### config.mk
export PLATFORM = ihp-sg13g2
export DESIGN_NAME = pxie_rx_cmd_decoder_flat
export DESIGN_NICKNAME = d
export VERILOG_FILES = /design/src/rtl/pxie_rx_pkg.sv /design/src/rtl/pxie_rx_cmd_decoder_if.sv /design/src/rtl/pxie_pulse_stretch.sv /design/src/rtl/pxie_rx_cmd_decoder.sv /design/src/flat_wrapper.sv
export SDC_FILE = /design/constraint.sdc
export NUM_CORES = 1
export LEC_CHECK = 0
export ABC_AREA = 0
export BUFFER_PORTS_ARGS = -buffer_cell sg13g2_buf_2
export CORE_MARGIN = 24
export CORE_UTILIZATION = 40
export DETAILED_ROUTE_END_ITERATION = 12
export GPL_TIMING_DRIVEN = 1
export SYNTH_ARGS = -nofsm -noshare
export SYNTH_HDL_FRONTEND = slang
export SYNTH_SLANG_ARGS = --single-unit
### constraint.sdc
create_clock -name I_PXIE_CLK -period 1.9 [get_ports I_PXIE_CLK]
set_input_delay 0.095 -clock I_PXIE_CLK [delete_from_list [all_inputs] [get_ports I_PXIE_CLK]]
set_output_delay 0.095 -clock I_PXIE_CLK [all_outputs]
set_load 0.03 [all_outputs]
### src/rtl/pxie_rx_pkg.sv
// rtl/pxie_rx_pkg.sv - shared constants, FSM encoding and opcode decode for the PXIe rx command path
package pxie_rx_pkg;

    localparam logic [15:0] SYNC_WORD    = 16'hEB9C;
    localparam logic [15:0] OP_RST       = 16'h0001;
    localparam logic [15:0] OP_TRIG      = 16'h0002;
    localparam logic [15:0] OP_TRIG_NUM  = 16'h0003;
    localparam logic [15:0] OP_TRIG_STEP = 16'h0004;
    localparam logic [15:0] OP_RUN       = 16'h1100;
    localparam logic [15:0] OP_C2H       = 16'h1010;
    localparam logic [11:0] OP_BURST_HI  = 12'h100;
    localparam logic [11:0] OP_SETUP_HI  = 12'h200;

    typedef enum logic [2:0] {
        ST_IDLE,
        ST_HEAD,
        ST_PULSE,
        ST_BURST,
        ST_DONE
    } state_t;

    typedef enum logic [3:0] {
        CMD_NONE,
        CMD_RST,
        CMD_TRIG,
        CMD_RUN,
        CMD_TNUM,
        CMD_TSTEP,
        CMD_SETUP,
        CMD_BURST,
        CMD_C2H,
        CMD_BAD
    } cmd_t;

    // Channel opcodes carry the channel in the low nibble; out-of-range channels are errors.
    function automatic cmd_t decode_op(input logic [15:0] op, input int nch);
        cmd_t c;
        c = CMD_BAD;
        if (op == OP_RST)            c = CMD_RST;
        else if (op == OP_TRIG)      c = CMD_TRIG;
        else if (op == OP_RUN)       c = CMD_RUN;
        else if (op == OP_TRIG_NUM)  c = CMD_TNUM;
        else if (op == OP_TRIG_STEP) c = CMD_TSTEP;
        else if (op == OP_C2H)       c = CMD_C2H;
        else if (op[15:4] == OP_SETUP_HI && int'(op[3:0]) < nch) c = CMD_SETUP;
        else if (op[15:4] == OP_BURST_HI && int'(op[3:0]) < nch) c = CMD_BURST;
        return c;
    endfunction

endpackage

### src/rtl/pxie_rx_cmd_decoder_if.sv
// rtl/pxie_rx_cmd_decoder_if.sv - PXIe rx word stream in and RAM write port out
interface pxie_rx_cmd_decoder_if #(
    parameter int DATA_W = 128,
    parameter int NCH    = 4
);
    logic [DATA_W-1:0] I_PXIE_DATA;
    logic              I_PXIE_DATA_VLD;
    logic [NCH-1:0]    O_wr_en;
    logic [31:0]       O_wr_addr;
    logic [DATA_W-1:0] O_wr_data;

    modport master (
        output I_PXIE_DATA, I_PXIE_DATA_VLD,
        input  O_wr_en, O_wr_addr, O_wr_data
    );

    modport slave (
        input  I_PXIE_DATA, I_PXIE_DATA_VLD,
        output O_wr_en, O_wr_addr, O_wr_data
    );
endinterface

### src/rtl/pxie_pulse_stretch.sv
// rtl/pxie_pulse_stretch.sv - turns a one-clock start into a PULSE_CYC-clock high level
module pxie_pulse_stretch #(
    parameter int PULSE_CYC = 50
) (
    input  logic I_PXIE_CLK,
    input  logic I_Rst_n,
    input  logic start,
    output logic level
);
    localparam int CW = $clog2(PULSE_CYC + 1);

    logic [CW-1:0] cnt_q;

    always_ff @(posedge I_PXIE_CLK or negedge I_Rst_n) begin
        if (!I_Rst_n) begin
            cnt_q <= '0;
        end else if (start) begin
            cnt_q <= CW'(PULSE_CYC);
        end else if (cnt_q != '0) begin
            cnt_q <= cnt_q - CW'(1);
        end
    end

    assign level = (cnt_q != '0);
endmodule

### src/rtl/pxie_rx_cmd_decoder.sv
// rtl/pxie_rx_cmd_decoder.sv - decodes EB9C command words into pulses, config registers, RAM bursts and c2h requests
module pxie_rx_cmd_decoder
    import pxie_rx_pkg::*;
#(
    parameter int DATA_W      = 128,
    parameter int NCH         = 4,
    parameter int PULSE_CYC   = 50,
    parameter int TIMEOUT_CYC = 1024,
    parameter int ADDR_STEP   = 2
) (
    input  logic                   I_PXIE_CLK,
    input  logic                   I_Rst_n,
    pxie_rx_cmd_decoder_if.slave   rx,
    output logic                   O_Rst,
    output logic                   O_Trig,
    output logic                   O_Run,
    output logic [31:0]            O_Trig_Num,
    output logic [31:0]            O_Trig_Step,
    output logic [15:0]            O_c2h_addr,
    output logic [15:0]            O_c2h_len,
    output logic                   O_c2h_en,
    output logic                   O_busy,
    output logic [15:0]            O_err_cnt,
    output logic                   O_err
);
    localparam int CH_W = (NCH > 1) ? $clog2(NCH) : 1;
    localparam int TO_W = $clog2(TIMEOUT_CYC + 1);

    state_t            state, state_nxt;
    cmd_t              head_cmd;
    logic [DATA_W-1:0] data;
    logic              vld, is_cmd;
    logic [15:0]       op, arg;
    logic [31:0]       addr;
    logic [CH_W-1:0]   op_ch, burst_ch;
    logic [31:0]       base_q [NCH];
    logic [15:0]       cnt_q  [NCH];
    logic [15:0]       remain_q;
    logic [TO_W-1:0]   idle_q;
    logic [NCH-1:0]    ch_onehot;
    logic              burst_word, burst_last, burst_timeout, err_evt;
    logic              start_rst, start_trig, start_run;

    assign data   = rx.I_PXIE_DATA;
    assign vld    = rx.I_PXIE_DATA_VLD;
    assign op     = data[15:0];
    assign arg    = data[47:32];
    assign addr   = data[95:64];
    assign op_ch  = op[CH_W-1:0];
    assign is_cmd = vld && (data[63:48] == SYNC_WORD);
    assign O_busy = (state == ST_PULSE) || (state == ST_BURST) || (state == ST_DONE);

    always_ff @(posedge I_PXIE_CLK or negedge I_Rst_n) begin
        if (!I_Rst_n) state <= ST_IDLE;
        else          state <= state_nxt;
    end

    always_comb begin
        state_nxt = state;
        unique case (state)
            ST_IDLE:  state_nxt = ST_HEAD;
            ST_HEAD: begin
                case (head_cmd)
                    CMD_RST, CMD_TRIG, CMD_RUN: state_nxt = ST_PULSE;
                    CMD_BURST: state_nxt = (cnt_q[op_ch] == '0) ? ST_DONE : ST_BURST;
                    CMD_C2H:   state_nxt = ST_DONE;
                    default:   state_nxt = ST_HEAD;
                endcase
            end
            ST_PULSE: if (!(O_Rst || O_Trig || O_Run)) state_nxt = ST_DONE;
            ST_BURST: if (burst_last || burst_timeout) state_nxt = ST_DONE;
            ST_DONE:  state_nxt = ST_HEAD;
            default:  state_nxt = ST_IDLE;
        endcase
    end

    // Commands are only decoded in HEAD; PULSE and DONE silently drop incoming words.
    always_comb begin
        head_cmd      = CMD_NONE;
        if (state == ST_HEAD && is_cmd) head_cmd = decode_op(op, NCH);
        start_rst     = (head_cmd == CMD_RST);
        start_trig    = (head_cmd == CMD_TRIG);
        start_run     = (head_cmd == CMD_RUN);
        burst_word    = (state == ST_BURST) && vld;
        burst_last    = burst_word && (remain_q == 16'd1);
        burst_timeout = (state == ST_BURST) && !vld && (idle_q == TO_W'(TIMEOUT_CYC - 1));
        err_evt       = (head_cmd == CMD_BAD) || burst_timeout;
        ch_onehot     = '0;
        ch_onehot[burst_ch] = 1'b1;
    end

    always_ff @(posedge I_PXIE_CLK or negedge I_Rst_n) begin
        if (!I_Rst_n) begin
            rx.O_wr_en   <= '0;
            rx.O_wr_addr <= '0;
            rx.O_wr_data <= '0;
            O_Trig_Num   <= '0;
            O_Trig_Step  <= '0;
            O_c2h_addr   <= '0;
            O_c2h_len    <= '0;
            O_c2h_en     <= 1'b0;
            O_err_cnt    <= '0;
            O_err        <= 1'b0;
            burst_ch     <= '0;
            remain_q     <= '0;
            idle_q       <= '0;
            for (int i = 0; i < NCH; i++) begin
                base_q[i] <= '0;
                cnt_q[i]  <= '0;
            end
        end else begin
            rx.O_wr_en <= '0;
            O_c2h_en   <= 1'b0;
            O_err      <= 1'b0;
            if (head_cmd == CMD_TNUM)  O_Trig_Num  <= data[31:0];
            if (head_cmd == CMD_TSTEP) O_Trig_Step <= data[31:0];
            if (head_cmd == CMD_SETUP) begin
                base_q[op_ch] <= addr;
                cnt_q[op_ch]  <= arg;
            end
            if (head_cmd == CMD_BURST) begin
                burst_ch <= op_ch;
                remain_q <= cnt_q[op_ch];
                idle_q   <= '0;
            end
            // The stored base walks with the burst so a repeat burst continues where this one stopped.
            if (burst_word) begin
                rx.O_wr_en       <= ch_onehot;
                rx.O_wr_addr     <= base_q[burst_ch];
                rx.O_wr_data     <= data;
                base_q[burst_ch] <= base_q[burst_ch] + 32'(ADDR_STEP);
                remain_q         <= remain_q - 16'd1;
                idle_q           <= '0;
            end else if (state == ST_BURST) begin
                idle_q <= idle_q + TO_W'(1);
            end
            if (head_cmd == CMD_C2H) begin
                O_c2h_addr <= data[79:64];
                O_c2h_len  <= arg;
                O_c2h_en   <= 1'b1;
            end
            if (err_evt) begin
                O_err <= 1'b1;
                if (O_err_cnt != 16'hFFFF) O_err_cnt <= O_err_cnt + 16'd1;
            end
        end
    end

    pxie_pulse_stretch #(.PULSE_CYC(PULSE_CYC)) u_rst_stretch (
        .I_PXIE_CLK (I_PXIE_CLK),
        .I_Rst_n    (I_Rst_n),
        .start      (start_rst),
        .level      (O_Rst)
    );

    pxie_pulse_stretch #(.PULSE_CYC(PULSE_CYC)) u_trig_stretch (
        .I_PXIE_CLK (I_PXIE_CLK),
        .I_Rst_n    (I_Rst_n),
        .start      (start_trig),
        .level      (O_Trig)
    );

    pxie_pulse_stretch #(.PULSE_CYC(PULSE_CYC)) u_run_stretch (
        .I_PXIE_CLK (I_PXIE_CLK),
        .I_Rst_n    (I_Rst_n),
        .start      (start_run),
        .level      (O_Run)
    );
endmodule

### src/flat_wrapper.sv
// flat-port wrapper written by rule: the top's interface ports become plain ports
module pxie_rx_cmd_decoder_flat import pxie_rx_pkg::*;
#(
    parameter int DATA_W      = 128,
    parameter int NCH         = 4,
    parameter int PULSE_CYC   = 50,
    parameter int TIMEOUT_CYC = 1024,
    parameter int ADDR_STEP   = 2
)
  (I_PXIE_CLK, I_Rst_n, O_Rst, O_Trig, O_Run, O_Trig_Num, O_Trig_Step, O_c2h_addr, O_c2h_len, O_c2h_en, O_busy, O_err_cnt, O_err, rx_I_PXIE_DATA, rx_I_PXIE_DATA_VLD, rx_O_wr_en, rx_O_wr_addr, rx_O_wr_data);
  pxie_rx_cmd_decoder_if #(.DATA_W(DATA_W), .NCH(NCH)) rx_i ();
  input  logic I_PXIE_CLK;
  input  logic I_Rst_n;
  output logic O_Rst;
  output logic O_Trig;
  output logic O_Run;
  output logic [31:0] O_Trig_Num;
  output logic [31:0] O_Trig_Step;
  output logic [15:0] O_c2h_addr;
  output logic [15:0] O_c2h_len;
  output logic O_c2h_en;
  output logic O_busy;
  output logic [15:0] O_err_cnt;
  output logic O_err;
  input wire logic [$bits(rx_i.I_PXIE_DATA)-1:0] rx_I_PXIE_DATA;
  input wire logic [$bits(rx_i.I_PXIE_DATA_VLD)-1:0] rx_I_PXIE_DATA_VLD;
  output wire logic [$bits(rx_i.O_wr_en)-1:0] rx_O_wr_en;
  output wire logic [$bits(rx_i.O_wr_addr)-1:0] rx_O_wr_addr;
  output wire logic [$bits(rx_i.O_wr_data)-1:0] rx_O_wr_data;
  assign rx_i.I_PXIE_DATA = rx_I_PXIE_DATA;
  assign rx_i.I_PXIE_DATA_VLD = rx_I_PXIE_DATA_VLD;
  assign rx_O_wr_en = rx_i.O_wr_en;
  assign rx_O_wr_addr = rx_i.O_wr_addr;
  assign rx_O_wr_data = rx_i.O_wr_data;
  pxie_rx_cmd_decoder #(.DATA_W(DATA_W), .NCH(NCH), .PULSE_CYC(PULSE_CYC), .TIMEOUT_CYC(TIMEOUT_CYC), .ADDR_STEP(ADDR_STEP)) u_core (.I_PXIE_CLK(I_PXIE_CLK), .I_Rst_n(I_Rst_n), .rx(rx_i), .O_Rst(O_Rst), .O_Trig(O_Trig), .O_Run(O_Run), .O_Trig_Num(O_Trig_Num), .O_Trig_Step(O_Trig_Step), .O_c2h_addr(O_c2h_addr), .O_c2h_len(O_c2h_len), .O_c2h_en(O_c2h_en), .O_busy(O_busy), .O_err_cnt(O_err_cnt), .O_err(O_err));
endmodule
# After elaboration in Yosys (flattened, before gate mapping)
# Cells that the tools add are included.
# W data, S select, Z words.
totals:
  ff_bits: 520
  latchBits: 0
  ramBits: 0
  mem_bits_ro: 0
  input_bits: 131
  output_inout_bits: 282
  elab_cells: 147
  memories: 0
op_classes:
  addsub: 7
  mul: 0
  div: 0
  magnitude_cmp: 7
  n_eq_ne: 27
  shift: 0
  mux: 47
  bitwise_logic: 2
  n_reduce_logical: 32
ops:
  columns: ["operator", "n"]
  rows:
  - ["$bwmux W128", 2]
  - ["$mux W128", 2]
  - ["$demux W32 S2", 2]
  - ["$mux W32", 4]
  - ["$mux W16", 5]
  - ["$bmux W32 S2", 1]
  - ["$bwmux W64", 1]
  - ["$mux W4", 10]
  - ["$mux W6", 6]
  - ["$mux W11", 3]
  - ["$add A32 B2 Y32 const B", 1]
  - ["$bmux W16 S2", 1]
  - ["$demux W16 S2", 1]
  - ["$eq A16 B1 Y1 const B", 2]
  - ["$eq A16 B13 Y1 const B", 2]
  - ["$eq A16 B2 Y1 const B", 2]
  - ["$reduce_bool A6 Y1", 3]
  - ["$sub A6 B1 Y6 const B", 3]
  - ["$add A16 B1 Y16 const B", 1]
  - ["$eq A16 B16 Y1 const B", 1]
  - ["$eq A16 B3 Y1 const B", 1]
  - ["$eq A4 B3 Y1 const B", 4]
  - ["$logic_not A16 Y1", 1]
  - ["$ne A16 B16 Y1 const B", 1]
  - ["other kinds (32)", 62]

# Longest topological paths before layout
# Gate-level depths: netlist of run 1.
depth:
  word_depth: 15
  depth_mapped: 13
  mapped_depth_nobuf: 7

# Modules after synthesis
# A second synthesis of run 1 with hierarchy kept.
hier_totals:
  hier_cells: 1914
  area_unflattened_um2: 44491.9
by_module_without_submodules:
  columns: ["mod", "instances", "cells_each", "area_each_um2", "seq_area_each_um2"]
  rows:
  - ["pxie_rx_cmd_decoder", 1, 1830, 42956.9, 24592.4]
  - ["pxie_pulse_stretch", 3, 28, 511.7, 293.9]

# Least setup slack after synthesis of run 1
# OpenSTA, ideal clock, no wires.
synth_path:
  path_kind: "reg-to-reg"
  from: "register u_core.burst_ch[0]"
  to: "register u_core.base_q[127] in the netlist's numbering"
  setup_time_ns: 0.139
  arrival_ns: 1.724
  required_ns: 1.761
  setup_slack_ns: 0.038
  stages_incl_launch_ff: 12
  n_path_buf: 4
  synth_period_minus_slack_ns: 1.862
  cell_sequence: "dfrbpq_1 > buf_16 > mux4_1 > buf_2 > nand4_1 > buf_4 > or4_1 > buf_8 > nor4_2 > nand4_1 > xor2_1 > a221oi_1"
synth_between:
  elab_chain_cells: 7
  word_cells_on_any_way: 12
  classes_between: "add/sub: 1; order compare: 2; mux: 7; bitwise: 1; reduce/logical: 1"
synth_rtl:
  columns: ["element", "line", "text"]
  rows:
  - ["from (decl)", "pxie_rx_cmd_decoder.sv:35", "logic [CH_W-1:0] op_ch, burst_ch;"]
  - ["from (signal assigned)", "pxie_rx_cmd_decoder.sv:122", "burst_ch <= op_ch;"]
  - ["$not A2 Y3 (implied by the code) *", "pxie_rx_cmd_decoder.sv:131", "base_q[burst_ch] <= base_q[burst_ch] + 32'(ADDR_STEP);"]
  - ["$bmux W32 S2 (tied with other cells)", "pxie_rx_cmd_decoder.sv:131", null]
  - ["$mux W32 (implied by the code) / $logic_and A1 B1 Y1 (equally long branches)", "pxie_rx_cmd_decoder.sv:131", null]
  - ["$mux W32 (implied by the code)", "pxie_rx_cmd_decoder.sv:131", null]
  - ["$add A32 B2 Y32 / $demux W32 S2 (equally long branches)", "pxie_rx_cmd_decoder.sv:131", null]
  - ["$bwmux W128 *", "pxie_rx_cmd_decoder.sv:131", null]
  - ["$mux W128 *", "pxie_rx_cmd_decoder.sv:127", "if (burst_word) begin"]
  - ["to (signal, indexed assignment)", "pxie_rx_cmd_decoder.sv:118", "base_q[op_ch] <= addr;"]
  - ["to (signal, indexed assignment)", "pxie_rx_cmd_decoder.sv:131", null]
  - ["to (decl)", "pxie_rx_cmd_decoder.sv:36", "logic [31:0] base_q [NCH];"]
# Mark *: on every way between the ends. The rest lies on a longest branch, timed or not. The select of a mux whose other input is x is not followed.
# A chain may end at the register's enable or synchronous reset.

# Worst setup path in the final report of run 1
layout_path:
  from: "register u_core.burst_ch[1]"
  to: "register u_core.base_q[95] in the netlist's numbering"
# The elaborated chain is that of the path after synthesis.

==> flow_summary_export.csv, run 1 <==
group,metric,value,unit
die,rows,86,
pwr,ir_drop,9.861,mV
setup_path,cpMaxStageDelayCell,"dfrbpq_2",
sta,worst_slew_pin_slew,301.0,ps
routing,drc,0,
logic_synthesis,synth_warnings,1,
sta,fmax,521.0,MHz
sta,fanout_violations,1,
logic_synthesis,yosys.cell_types.count,33,
final_layout,area_growth,26.29,%
place,gp_congestion,0.5367,
routing,via_count,16600,
clock_tree,cts-root-buf,"buf_16",
final_layout,nets,2697,
setup_path,rrSetupSlack,-20,ps
setup_path,max_stage_delay,250,ps
hold_path,hp-start,"rx_I_PXIE_DATA[4]",
sta,slew_viol_final,0,
setup_path,cp.arrival,2120,ps
pwr,total_power,26.23,mW
die,nWellTaps,0,
final_layout,diodes,0,
routing,wl_metal4,2403,um
final_layout,ff_latch_area,0.02548,mm2
clock_tree,insertion_delay,340,ps
grt,grt_pass1_wl,143700,um
logic_synthesis,synth-seq-cells,520,
logic_synthesis,synthCells,1818,
job,max_cap_violations,0,
routing,post_drt_wl_per_cell,37.78,um
sta,holdWs,74.53,ps
logic_synthesis,synth_nets,1949,
grt,grt.total_usage,8.758,%
die,initial_utilization,40.69,%
final_layout,drive_above_1_share,24.35,%
clock_tree,cts_tree,"done",
place,port_buffers,412,
die,coreArea,0.1074,mm2
clock_tree,clkTransAtPathRegs,20,ps
sta,finalWorstSetupSlack,-19.47,ps
grt,grt_pass1_vias,17900,
routing,drtIter0Drc,913,
setup_path,crit_chain,"mux4_1 > nand4_1 > buf_2 > or4_1 > buf_4 > nor4_2 > nand4_1 > xor2_1 > buf_2 > o21ai_1",
routing,firstDrtPassIters,4,
sta,slew_headroom,87.99,%
pwr,power.density,475.4,mW/mm2
routing,wl_metal2,54150,um
place,place_hpwl,74420,um
clock_tree,cts_buffers,82,
setup_path,end_kind,"flop",
pwr,p_leak,3753,nW
setup_path,crit_path_start,"u_core.burst_ch[1]",
grt,antenna_found_initial,0,
final_layout,multi_input_area,0.01600,mm2
grt,grt.overflow.total,0,
sta,timing.final.crit_share,101.0,%
clock_tree,clock_path_buffers,3,
setup_path,critPathLaunchType,"flop",
setup_path,crit_required,2100,ps
sta,fin_worst_skew,11.58,ps
sta,min_period,1919,ps
setup_path,crit_type,"flop to flop",
setup_path,critPathMaxFanout,7,
logic_synthesis,ys.flop_type,"dfrbpq_1",
routing,drtAntennaViolNets,0,
final_layout,instances_no_fill,2579,
logic_synthesis,yosysSeqAreaShare,58.31,%
clock_tree,clock_sinks,520,
outcome,status,"finished, violations left",
sta,setup-tns-final,-39.99,ps
routing,wl,97430,um
sta,rsz0062_at_grt,"true",
die,io_pins,413,
place,post_dp_cell_area,0.04854,mm2
place,dpl.cell_count,2345,
setup_path,reg2reg_from,"u_core.burst_ch[1]",
sta,setup_violations,4,
routing,dr_wl_metal3,40870,um
outcome,violations,"fanout limit, setup timing",
sta,final_hold_viol_count,0,
final_layout,final_area,0.05517,mm2
final_layout,fill_cells,5496,
die,die_area,0.1432,mm2
clock_tree,htree_levels,4,
hold_path,min_path_type,"primary input to flop",
die,die_h,378.5,um
logic_synthesis,synth_area,0.04369,mm2
die,die_x,378.5,um
routing,viasPerCell,6.437,
logic_synthesis,avgSynthCellArea,24.03,um2
grt,grt_max_degree,17,
stage by stage:
stage	setup slack, ps	utilization (%)
after global routing	-130.8	51.39
after detailed placement	-138.0	45.21
after CTS	5.089	51.22
final	-19.47	51.39
after floorplan	37.72	-
after global placement	-62.21	45.21
flip-flops by register name, summed over array words and instances, names as in the netlist:
| register | flops |
|---|---|
| u_core.rx.O_wr_data | 128 |
| u_core.O_err | 1 |
| u_core.u_run_stretch.cnt_q | 6 |
| u_core.remain_q | 16 |
| u_core.base_q | 128 |
| u_core.O_c2h_len | 16 |
| u_core.O_c2h_addr | 16 |
| u_core.state | 3 |
| u_core.O_err_cnt | 16 |
| u_core.O_Trig_Step | 32 |
| u_core.cnt_q | 64 |
| u_core.O_Trig_Num | 32 |
| u_core.burst_ch | 2 |
| u_core.rx.O_wr_addr | 32 |
| u_core.u_rst_stretch.cnt_q | 6 |
| u_core.O_c2h_en | 1 |
| u_core.rx.O_wr_en | 4 |
| u_core.u_trig_stretch.cnt_q | 6 |
| u_core.idle_q | 11 |
cells in the final DEF (no fill, tap or decap), types with 33 or more instances in the layout:
master | netlist | final
nand2_1 | 63 | 62
o21ai_1 | 51 | 51
a21oi_1 | 38 | 38
xnor2_1 | 37 | 37
buf_16 | 4 | 99
dfrbpq_1 | 520 | 518
buf_4 | 24 | 33
dlygate4sd3_1 | 0 | 123
nand3_1 | 35 | 35
and2_1 | 42 | 41
buf_2 | 22 | 451
nor2_1 | 45 | 43
buf_1 | 140 | 224
mux4_1 | 48 | 48
inv_1 | 49 | 49
mux2_1 | 506 | 506
cell families (layout without fill, tap and decap cells):
logic type      after synthesis  after routing  synth area share, %
mux                         555            555                25.25
simple gates                326            326                6.977
buf+inv                     249           1010                5.146
compound gates              122            122                2.790
xor+xnor                     46             46                1.528
flops                       520            520                58.31
Yosys cell counts, drive strengths merged, types with 11 or more instances:
| cell type | instances | area share (%) |
|---|---|---|
| nor4 | 16 | 0.47 |
| and2 | 42 | 0.87 |
| inv | 49 | 0.61 |
| xnor2 | 37 | 1.2 |
| o21ai | 51 | 1.1 |
| nand3 | 35 | 0.73 |
| nor3 | 26 | 0.54 |
| dfrbpq | 520 | 58 |
| nor2 | 45 | 0.75 |
| mux2 | 507 | 21 |
| nand2 | 63 | 1.0 |
| a21oi | 38 | 0.79 |
| mux4 | 48 | 4.2 |
| nand4 | 19 | 0.47 |
| buf | 200 | 4.5 |
| nand2b | 18 | 0.37 |
| a22oi | 14 | 0.35 |
| or4 | 11 | 0.37 |
repair_timing:
item | CTS | global route
setup buffers | 3 | 11
gates cloned | 0 | 0
gates resized for setup | 6 | 16
hold buffers | 123 | 0
hold endpoints to repair | 256 | 0
pin swaps | 6 | 15
endpoints found under the setup margin | 60 | 192
area by class of cell:
type                            instances  share of cell area (%)
Multi-Input combinational cell       1049                   29.00
Clock buffer                           97                   7.975
Inverter                               49                  0.4834
Sequential cell                       520                   46.18
Timing Repair Buffer                  864                   16.36
worst max-delay path, delay by kind of cell (launching register included):
kind,cells,cell delay (ps)
compound gates,1,80
xor+xnor,1,170
buf+inv,3,350
flops,1,250
mux,1,250
simple gates,4,690
power breakdown:
part	total (mW)	internal, mW	switching, mW
clock network	10.8	7.40	3.44
logic	0.607	0.292	0.314
registers	14.8	14.8	0.000831
total	26.2	22.5	3.76
per-layer routing:
layer	global-route usage, %	part of all wire [%]	up-vias
Metal3	13.22	42	292
Metal4	0.2614	2.5	2
Metal5	0	0.0021	-
Metal2	22.48	56	7908
Metal1	-	-	8398
final timing paths:
path                                             to  cells after the start
min reg2reg                    u_core.O_Trig_Num[3]                      1
max                               u_core.base_q[95]                     10
max reg2reg                       u_core.base_q[95]                     10
min in group asynchronous  u_core.rx.O_wr_data[110]                      2
max in group asynchronous          u_core.idle_q[6]                      4
min                          u_core.rx.O_wr_data[4]                      3
No activity file was read; power rests on OpenSTA's default activity.
==> run 2, diff against run 1 <==
--- a/config.mk
+++ b/config.mk
@@ -5,11 +5,9 @@
 export SDC_FILE = /design/constraint.sdc
 export NUM_CORES = 1
 export LEC_CHECK = 0
-export ABC_AREA = 0
-export BUFFER_PORTS_ARGS = -buffer_cell sg13g2_buf_2
-export CORE_MARGIN = 24
 export CORE_UTILIZATION = 40
 export DETAILED_ROUTE_END_ITERATION = 12
+export DONT_BUFFER_PORTS = 1
 export GPL_TIMING_DRIVEN = 1
 export SYNTH_ARGS = -nofsm -noshare
 export SYNTH_HDL_FRONTEND = slang
==> flow_summary_export.csv, run 2 (synthesis results as in run 1) <==
group,metric,value,unit
die,die_h,365.5,um
sta,fin_worst_skew,12.80,ps
pwr,power.density,513.4,mW/mm2
sta,final_hold_viol_count,18,
final_layout,reg_top3,"u_core.base_q x128, u_core.rx.O_wr_data x128, u_core.cnt_q x64",
routing,drc,0,
routing,post_drt_wl_per_cell,42.72,um
setup_path,crit_family,"simple AND/OR/NAND/NOR gates",
sta,slew_viol_final,0,
setup_path,crit_type,"flop to flop",
pwr,p_leak,4061,nW
setup_path,end_kind,"flop",
routing,wl,88050,um
routing,viasPerCell,7.194,
sta,rsz0062_at_grt,"true",
final_layout,fill_cells,5689,
final_layout,ff_latch_area,0.02548,mm2
routing,wl_metal2,46980,um
routing,drtIter0Drc,740,
final_layout,drive_above_1_share,10.09,%
job,max_cap_violations,0,
sta,timing.final.crit_share,100.9,%
pwr,ir_drop,7.663,mV
sta,min_period,1916,ps
die,die_x,365.5,um
grt,grt_pass1_vias,15420,
final_layout,final_core_util,46.70,%
clock_tree,cts-root-buf,"buf_16",
setup_path,critPathLaunchType,"flop",
place,place_ws,-106.8,ps
outcome,status,"finished, violations left",
clock_tree,clock_path_buffers,3,
sta,slew_headroom,57.06,%
setup_path,crit_chain,"buf_8 > mux4_1 > nand4_1 > or4_1 > buf_8 > nor4_2 > buf_2 > buf_1 > nand3_1 > xnor2_1 > mux2_1",
grt,grt_max_degree,521,
final_layout,area_growth,15.91,%
setup_path,max_stage_delay,270,ps
grt,grt.total_usage,8.427,%
setup_path,crit_required,2120,ps
sta,holdWs,-77.55,ps
outcome,violations,"hold timing, fanout limit, setup timing",
place,gp_congestion,0.5364,
sta,fmax,521.8,MHz
final_layout,layout.cells.most_common,"dfrbpq_1",
die,io_pins,413,
sta,fanout_violations,2,
setup_path,cpMaxStageDelayCell,"or4_1",
routing,drtAntennaViolNets,0,
clock_tree,cts_tree,"done",
pwr,total_power,26.00,mW
routing,via_count,14830,
place,place_hpwl,62430,um
sta,worst_slew_pin_slew,1077,ps
die,coreArea,0.1084,mm2
hold_path,min_path_type,"primary input to asynchronous set/reset pin",
die,die_area,0.1336,mm2
grt,grt.overflow.total,0,
die,rows,87,
grt,grt_pass1_wl,128400,um
setup_path,critPathMaxFanout,6,
routing,firstDrtPassIters,5,
die,nWellTaps,0,
setup_path,crit_buf_inv,4,
sta,finalWorstSetupSlack,-16.46,ps
sta,setup-tns-final,-39.23,ps
clock_tree,clkTransAtPathRegs,30,ps
setup_path,crit_top_cell,"buf_8",
place,port_buffers,0,
clock_tree,cts_buffers,82,
final_layout,diodes,0,
routing,wl_metal4,1486,um
clock_tree,insertion_delay,340,ps
clock_tree,htree_levels,4,
final_layout,nets,2179,
sta,setup_violations,5,
final_layout,multi_input_area,0.01599,mm2
routing,dr_wl_metal3,39550,um
final_layout,final_cell_mix,"516 x dfrbpq_1, 506 x mux2_1, 131 x dlygate4sd3_1",
clock_tree,clock_sinks,520,
grt,antenna_found_initial,0,
die,initial_utilization,40.29,%
setup_path,cp.arrival,2140,ps
==> run 2: what timing repair did <==
item,in CTS,in global routing
setup buffers,4,12
endpoints found under the hold margin,384,1
resized for setup,7,13
endpoints found under the setup margin,18,114
hold buffers,129,2
pin swaps,7,13
gates cloned,0,0
==> run 2: worst reg2reg max path, delay by kind of cell, from the launching register on <==
kind | cells | stage delay (ps)
xor gates and xnor gates | 1 | 170
buffers and inverters | 4 | 410
muxes | 2 | 350
and+or+nand+nor | 4 | 700
DFF | 1 | 180
==> run 2: worst paths after layout <==
| path | to | slack (ps) | startpoint | cells past startpoint |
|---|---|---|---|---|
| setup / recovery | u_core.base_q[93] | -20 | u_core.burst_ch[1] | 11 |
| setup reg to reg | u_core.base_q[93] | -20 | u_core.burst_ch[1] | 11 |
| max in group asynchronous | u_core.rx.O_wr_data[57] | 700 | I_Rst_n | 1 |
| hold / removal | u_core.O_c2h_addr[11] | -80 | I_Rst_n | 0 |
| min in group I_PXIE_CLK | u_core.remain_q[2] | 50 | rx_I_PXIE_DATA[0] | 3 |
| hold reg to reg | u_core.u_rst_stretch.cnt_q[0] | 290 | u_core.u_rst_stretch.cnt_q[0] | 1 |
==> run 2: per-layer routing <==
| layer | global-route usage [%] | vias up | part of all wire [%] |
|---|---|---|---|
| Metal1 | - | 7359 | - |
| Metal2 | 20.66 | 7221 | 53 |
| Metal3 | 13.63 | 242 | 45 |
| Metal4 | 0.03154 | 4 | 1.7 |
| Metal5 | 0 | - | 0.035 |
==> run 2: per-stage QoR <==
stage / instance area [um2] / cells
2_1_floorplan: 43690 / 1818
3_5_place_dp: 43850 / 1816
3_3_place_gp: 43850 / 1816
4_1_cts: 50450 / 2046
5_1_grt: 50640 / 2061
6_report: 50640 / 2061
==> run 2: cell type report <==
class                      count  area share, %
sequential                   520          50.32
inverter                      49         0.5267
timing repair buffer         346          8.893
clock buffer                  97          8.689
multi-input combinational   1049          31.57
==> run 2: where the power goes <==
group / total, mW / switching, mW / internal [mW]
combinational: 0.373 / 0.182 / 0.191
sequential: 14.8 / 0.00144 / 14.8
clock: 10.8 / 3.44 / 7.40
total: 26.0 / 3.63 / 22.4
==> run 3, diff against run 2 <==
--- a/config.mk
+++ b/config.mk
@@ -11,4 +11,5 @@
 export GPL_TIMING_DRIVEN = 1
 export SYNTH_ARGS = -nofsm -noshare
 export SYNTH_HDL_FRONTEND = slang
+export SYNTH_HIERARCHICAL = 1
 export SYNTH_SLANG_ARGS = --single-unit
==> flow_summary_export.csv, run 3 <==
group,metric,value,unit
setup_path,end_kind,"flop",
clock_tree,cts_buffers,82,
place,port_buffers,0,
grt,grt_pass1_wl,136800,um
logic_synthesis,avgSynthCellArea,23.25,um2
logic_synthesis,synth_top_area_share,57.26,%
routing,drc,0,
logic_synthesis,synth_warnings,7,
routing,drtIter0Drc,926,
logic_synthesis,yosys-top-cells-count,"520 x dfrbpq_1, 490 x mux2_1, 141 x buf_1",
setup_path,cpMaxStageDelayCell,"mux4_1",
grt,antenna_found_initial,0,
setup_path,crit_buf_inv,4,
routing,via_count,15790,
final_layout,fill_cells,5777,
place,post_dp_cell_area,0.04502,mm2
final_layout,reg_top3,"u_core/base_q x128, u_core/rx.O_wr_data x128, u_core/cnt_q x64",
logic_synthesis,synthCells,1914,
die,nWellTaps,0,
logic_synthesis,synth_area_leaders,"dfrbpq_1 57%, mux2_1 20%, mux4_1 4.1%",
setup_path,critPathMaxFanout,6,
logic_synthesis,yosysSeqAreaShare,57.26,%
sta,final_hold_viol_count,0,
logic_synthesis,ys.flop_type,"dfrbpq_1",
job,max_cap_violations,0,
routing,firstDrtPassIters,4,
clock_tree,clock_sinks,520,
place,place_hpwl,66820,um
logic_synthesis,synth_nets,2045,
final_layout,area_growth,16.88,%
setup_path,critPathLaunchType,"flop",
sta,min_period,1859,ps
clock_tree,htree_levels,4,
sta,timing.final.crit_share,97.84,%
grt,grt.overflow.total,0,
logic_synthesis,synth_most_common_cell,"dfrbpq_1",
grt,grt.total_usage,8.793,%
logic_synthesis,synth-seq-cells,520,
final_layout,instances_no_fill,2183,
clock_tree,clkTransAtPathRegs,20,ps
setup_path,crit_family,"simple AND/OR/NAND/NOR gates",
routing,post_drt_wl_per_cell,43.19,um
final_layout,multi_input_area,0.01665,mm2
logic_synthesis,yosysTopAreaCell,"dfrbpq_1",
die,initial_utilization,40.61,%
clock_tree,cts_tree,"done",
sta,fin_worst_skew,10.93,ps
setup_path,max_stage_delay,230,ps
clock_tree,cts-root-buf,"buf_16",
hold_path,min_path_type,"primary input to flop",
setup_path,cp.arrival,2080,ps
die,rows,87,
outcome,status,"finished, violations left",
clock_tree,clock_path_buffers,3,
clock_tree,insertion_delay,340,ps
sta,rsz0062_at_grt,"true",
sta,worst_slew_pin_slew,899.2,ps
place,gp_congestion,0.5721,
sta,slew_headroom,64.14,%
outcome,violations,"fanout limit",
place,place_ws,-182.5,ps
final_layout,layout.cells.most_common,"dfrbpq_1",
final_layout,nets,2293,
die,coreArea,0.1096,mm2
grt,grt_pass1_vias,16720,
routing,viasPerCell,7.234,
sta,slew_viol_final,0,
sta,fanout_violations,4,
final_layout,ff_latch_area,0.02548,mm2
setup_path,crit_required,2120,ps
sta,fmax,537.9,MHz
setup_path,crit_top_cell,"buf_8",
pwr,power.density,531.1,mW/mm2
place,dpl.cell_count,1931,
die,io_pins,413,
routing,wl,94290,um
die,die_h,368.5,um
setup_path,crit_type,"flop to flop",
grt,grt_max_degree,521,
sta,setup_violations,0,
final_layout,drive_above_1_share,11.17,%
die,die_area,0.1358,mm2
sta,finalWorstSetupSlack,40.99,ps
setup_path,crit_chain,"buf_8 > buf_16 > mux4_1 > and4_1 > nand4_1 > buf_4 > nor4_2 > buf_8 > and3_2 > xor2_1 > mux2_1",
die,die_x,368.5,um
final_layout,final_area,0.05200,mm2
pwr,ir_drop,7.055,mV
final_layout,final_cell_mix,"518 x dfrbpq_1, 490 x mux2_1, 130 x dlygate4sd3_1",
routing,drtAntennaViolNets,0,
logic_synthesis,synth_area,0.04449,mm2
logic_synthesis,yosys.cell_types.count,35,
pwr,p_leak,4053,nW
==> run 3: worst min-delay path: stages <==
cell and delay, ps:
mux4_1 100, o21ai_1 60, a21oi_1 40
==> run 3: routing by layer <==
metal	GRT usage, %	routed length, um
Metal3	14.47	42990
Metal2	21.20	49460
Metal5	0	0
Metal4	0.1237	1841
==> run 3: what timing repair did <==
| action | CTS | global route |
|---|---|---|
| gates resized for setup | 9 | 32 |
| pin swaps | 5 | 24 |
| setup buffers | 3 | 12 |
| hold buffers | 129 | 1 |
| hold endpoints to repair | 390 | 18 |
| cloned | 0 | 1 |
| endpoints found under the setup margin | 240 | 414 |
==> run 3: worst paths after layout <==
| path | depth (start not counted) | from | slack (ps) | endpoint |
|---|---|---|---|---|
| setup / recovery | 11 | u_core/burst_ch[1] | 40 | u_core/base_q[95] |
| setup reg to reg | 11 | u_core/burst_ch[1] | 40 | u_core/base_q[95] |
| max in group asynchronous | 1 | I_Rst_n | 1110 | u_core/rx.O_wr_data[101] |
| hold / removal | 3 | rx_I_PXIE_DATA[1] | 30 | u_core/remain_q[12] |
| hold reg to reg | 2 | u_core/base_q[99] | 290 | u_core/base_q[99] |
| min in group asynchronous | 1 | I_Rst_n | 190 | u_core/cnt_q[53] |
==> run 3: cells by family after synthesis <==
family / count (synthesis) / share of synthesized area [%]
mux: 539 / 24.14
buf+inv: 271 / 5.518
simple gates: 377 / 8.075
flops: 520 / 57.26
compound gates: 161 / 3.513
xor+xnor: 46 / 1.501
==> run 3: per-stage QoR <==
stage          util, %  hold slack (ps)  power, mW  setup TNS (ps)
5_1_grt          47.43            4.348      28.25           -1583
2_1_floorplan        -            192.0      16.28               0
3_3_place_gp     41.09            225.1      16.44           -8888
6_report         47.47            32.73      27.62               0
4_1_cts          47.10            5.913      27.57               0
3_5_place_dp     41.09            225.9      16.47          -14900
==> run 3: where the power goes <==
part,switching [mW],internal (mW),total (mW)
clock network,3.49,7.40,10.9
logic,0.527,0.535,1.06
registers,0.500,15.2,15.7
total,4.52,23.1,27.6
==> run 3: cell type report <==
cell class | count | share of cell area (%)
timing repair buffer | 375 | 9.808
inverter | 60 | 0.6280
antenna | 8 | 0.08374
clock buffer | 97 | 8.461
multi-input combinational | 1123 | 32.03
sequential | 520 | 48.99
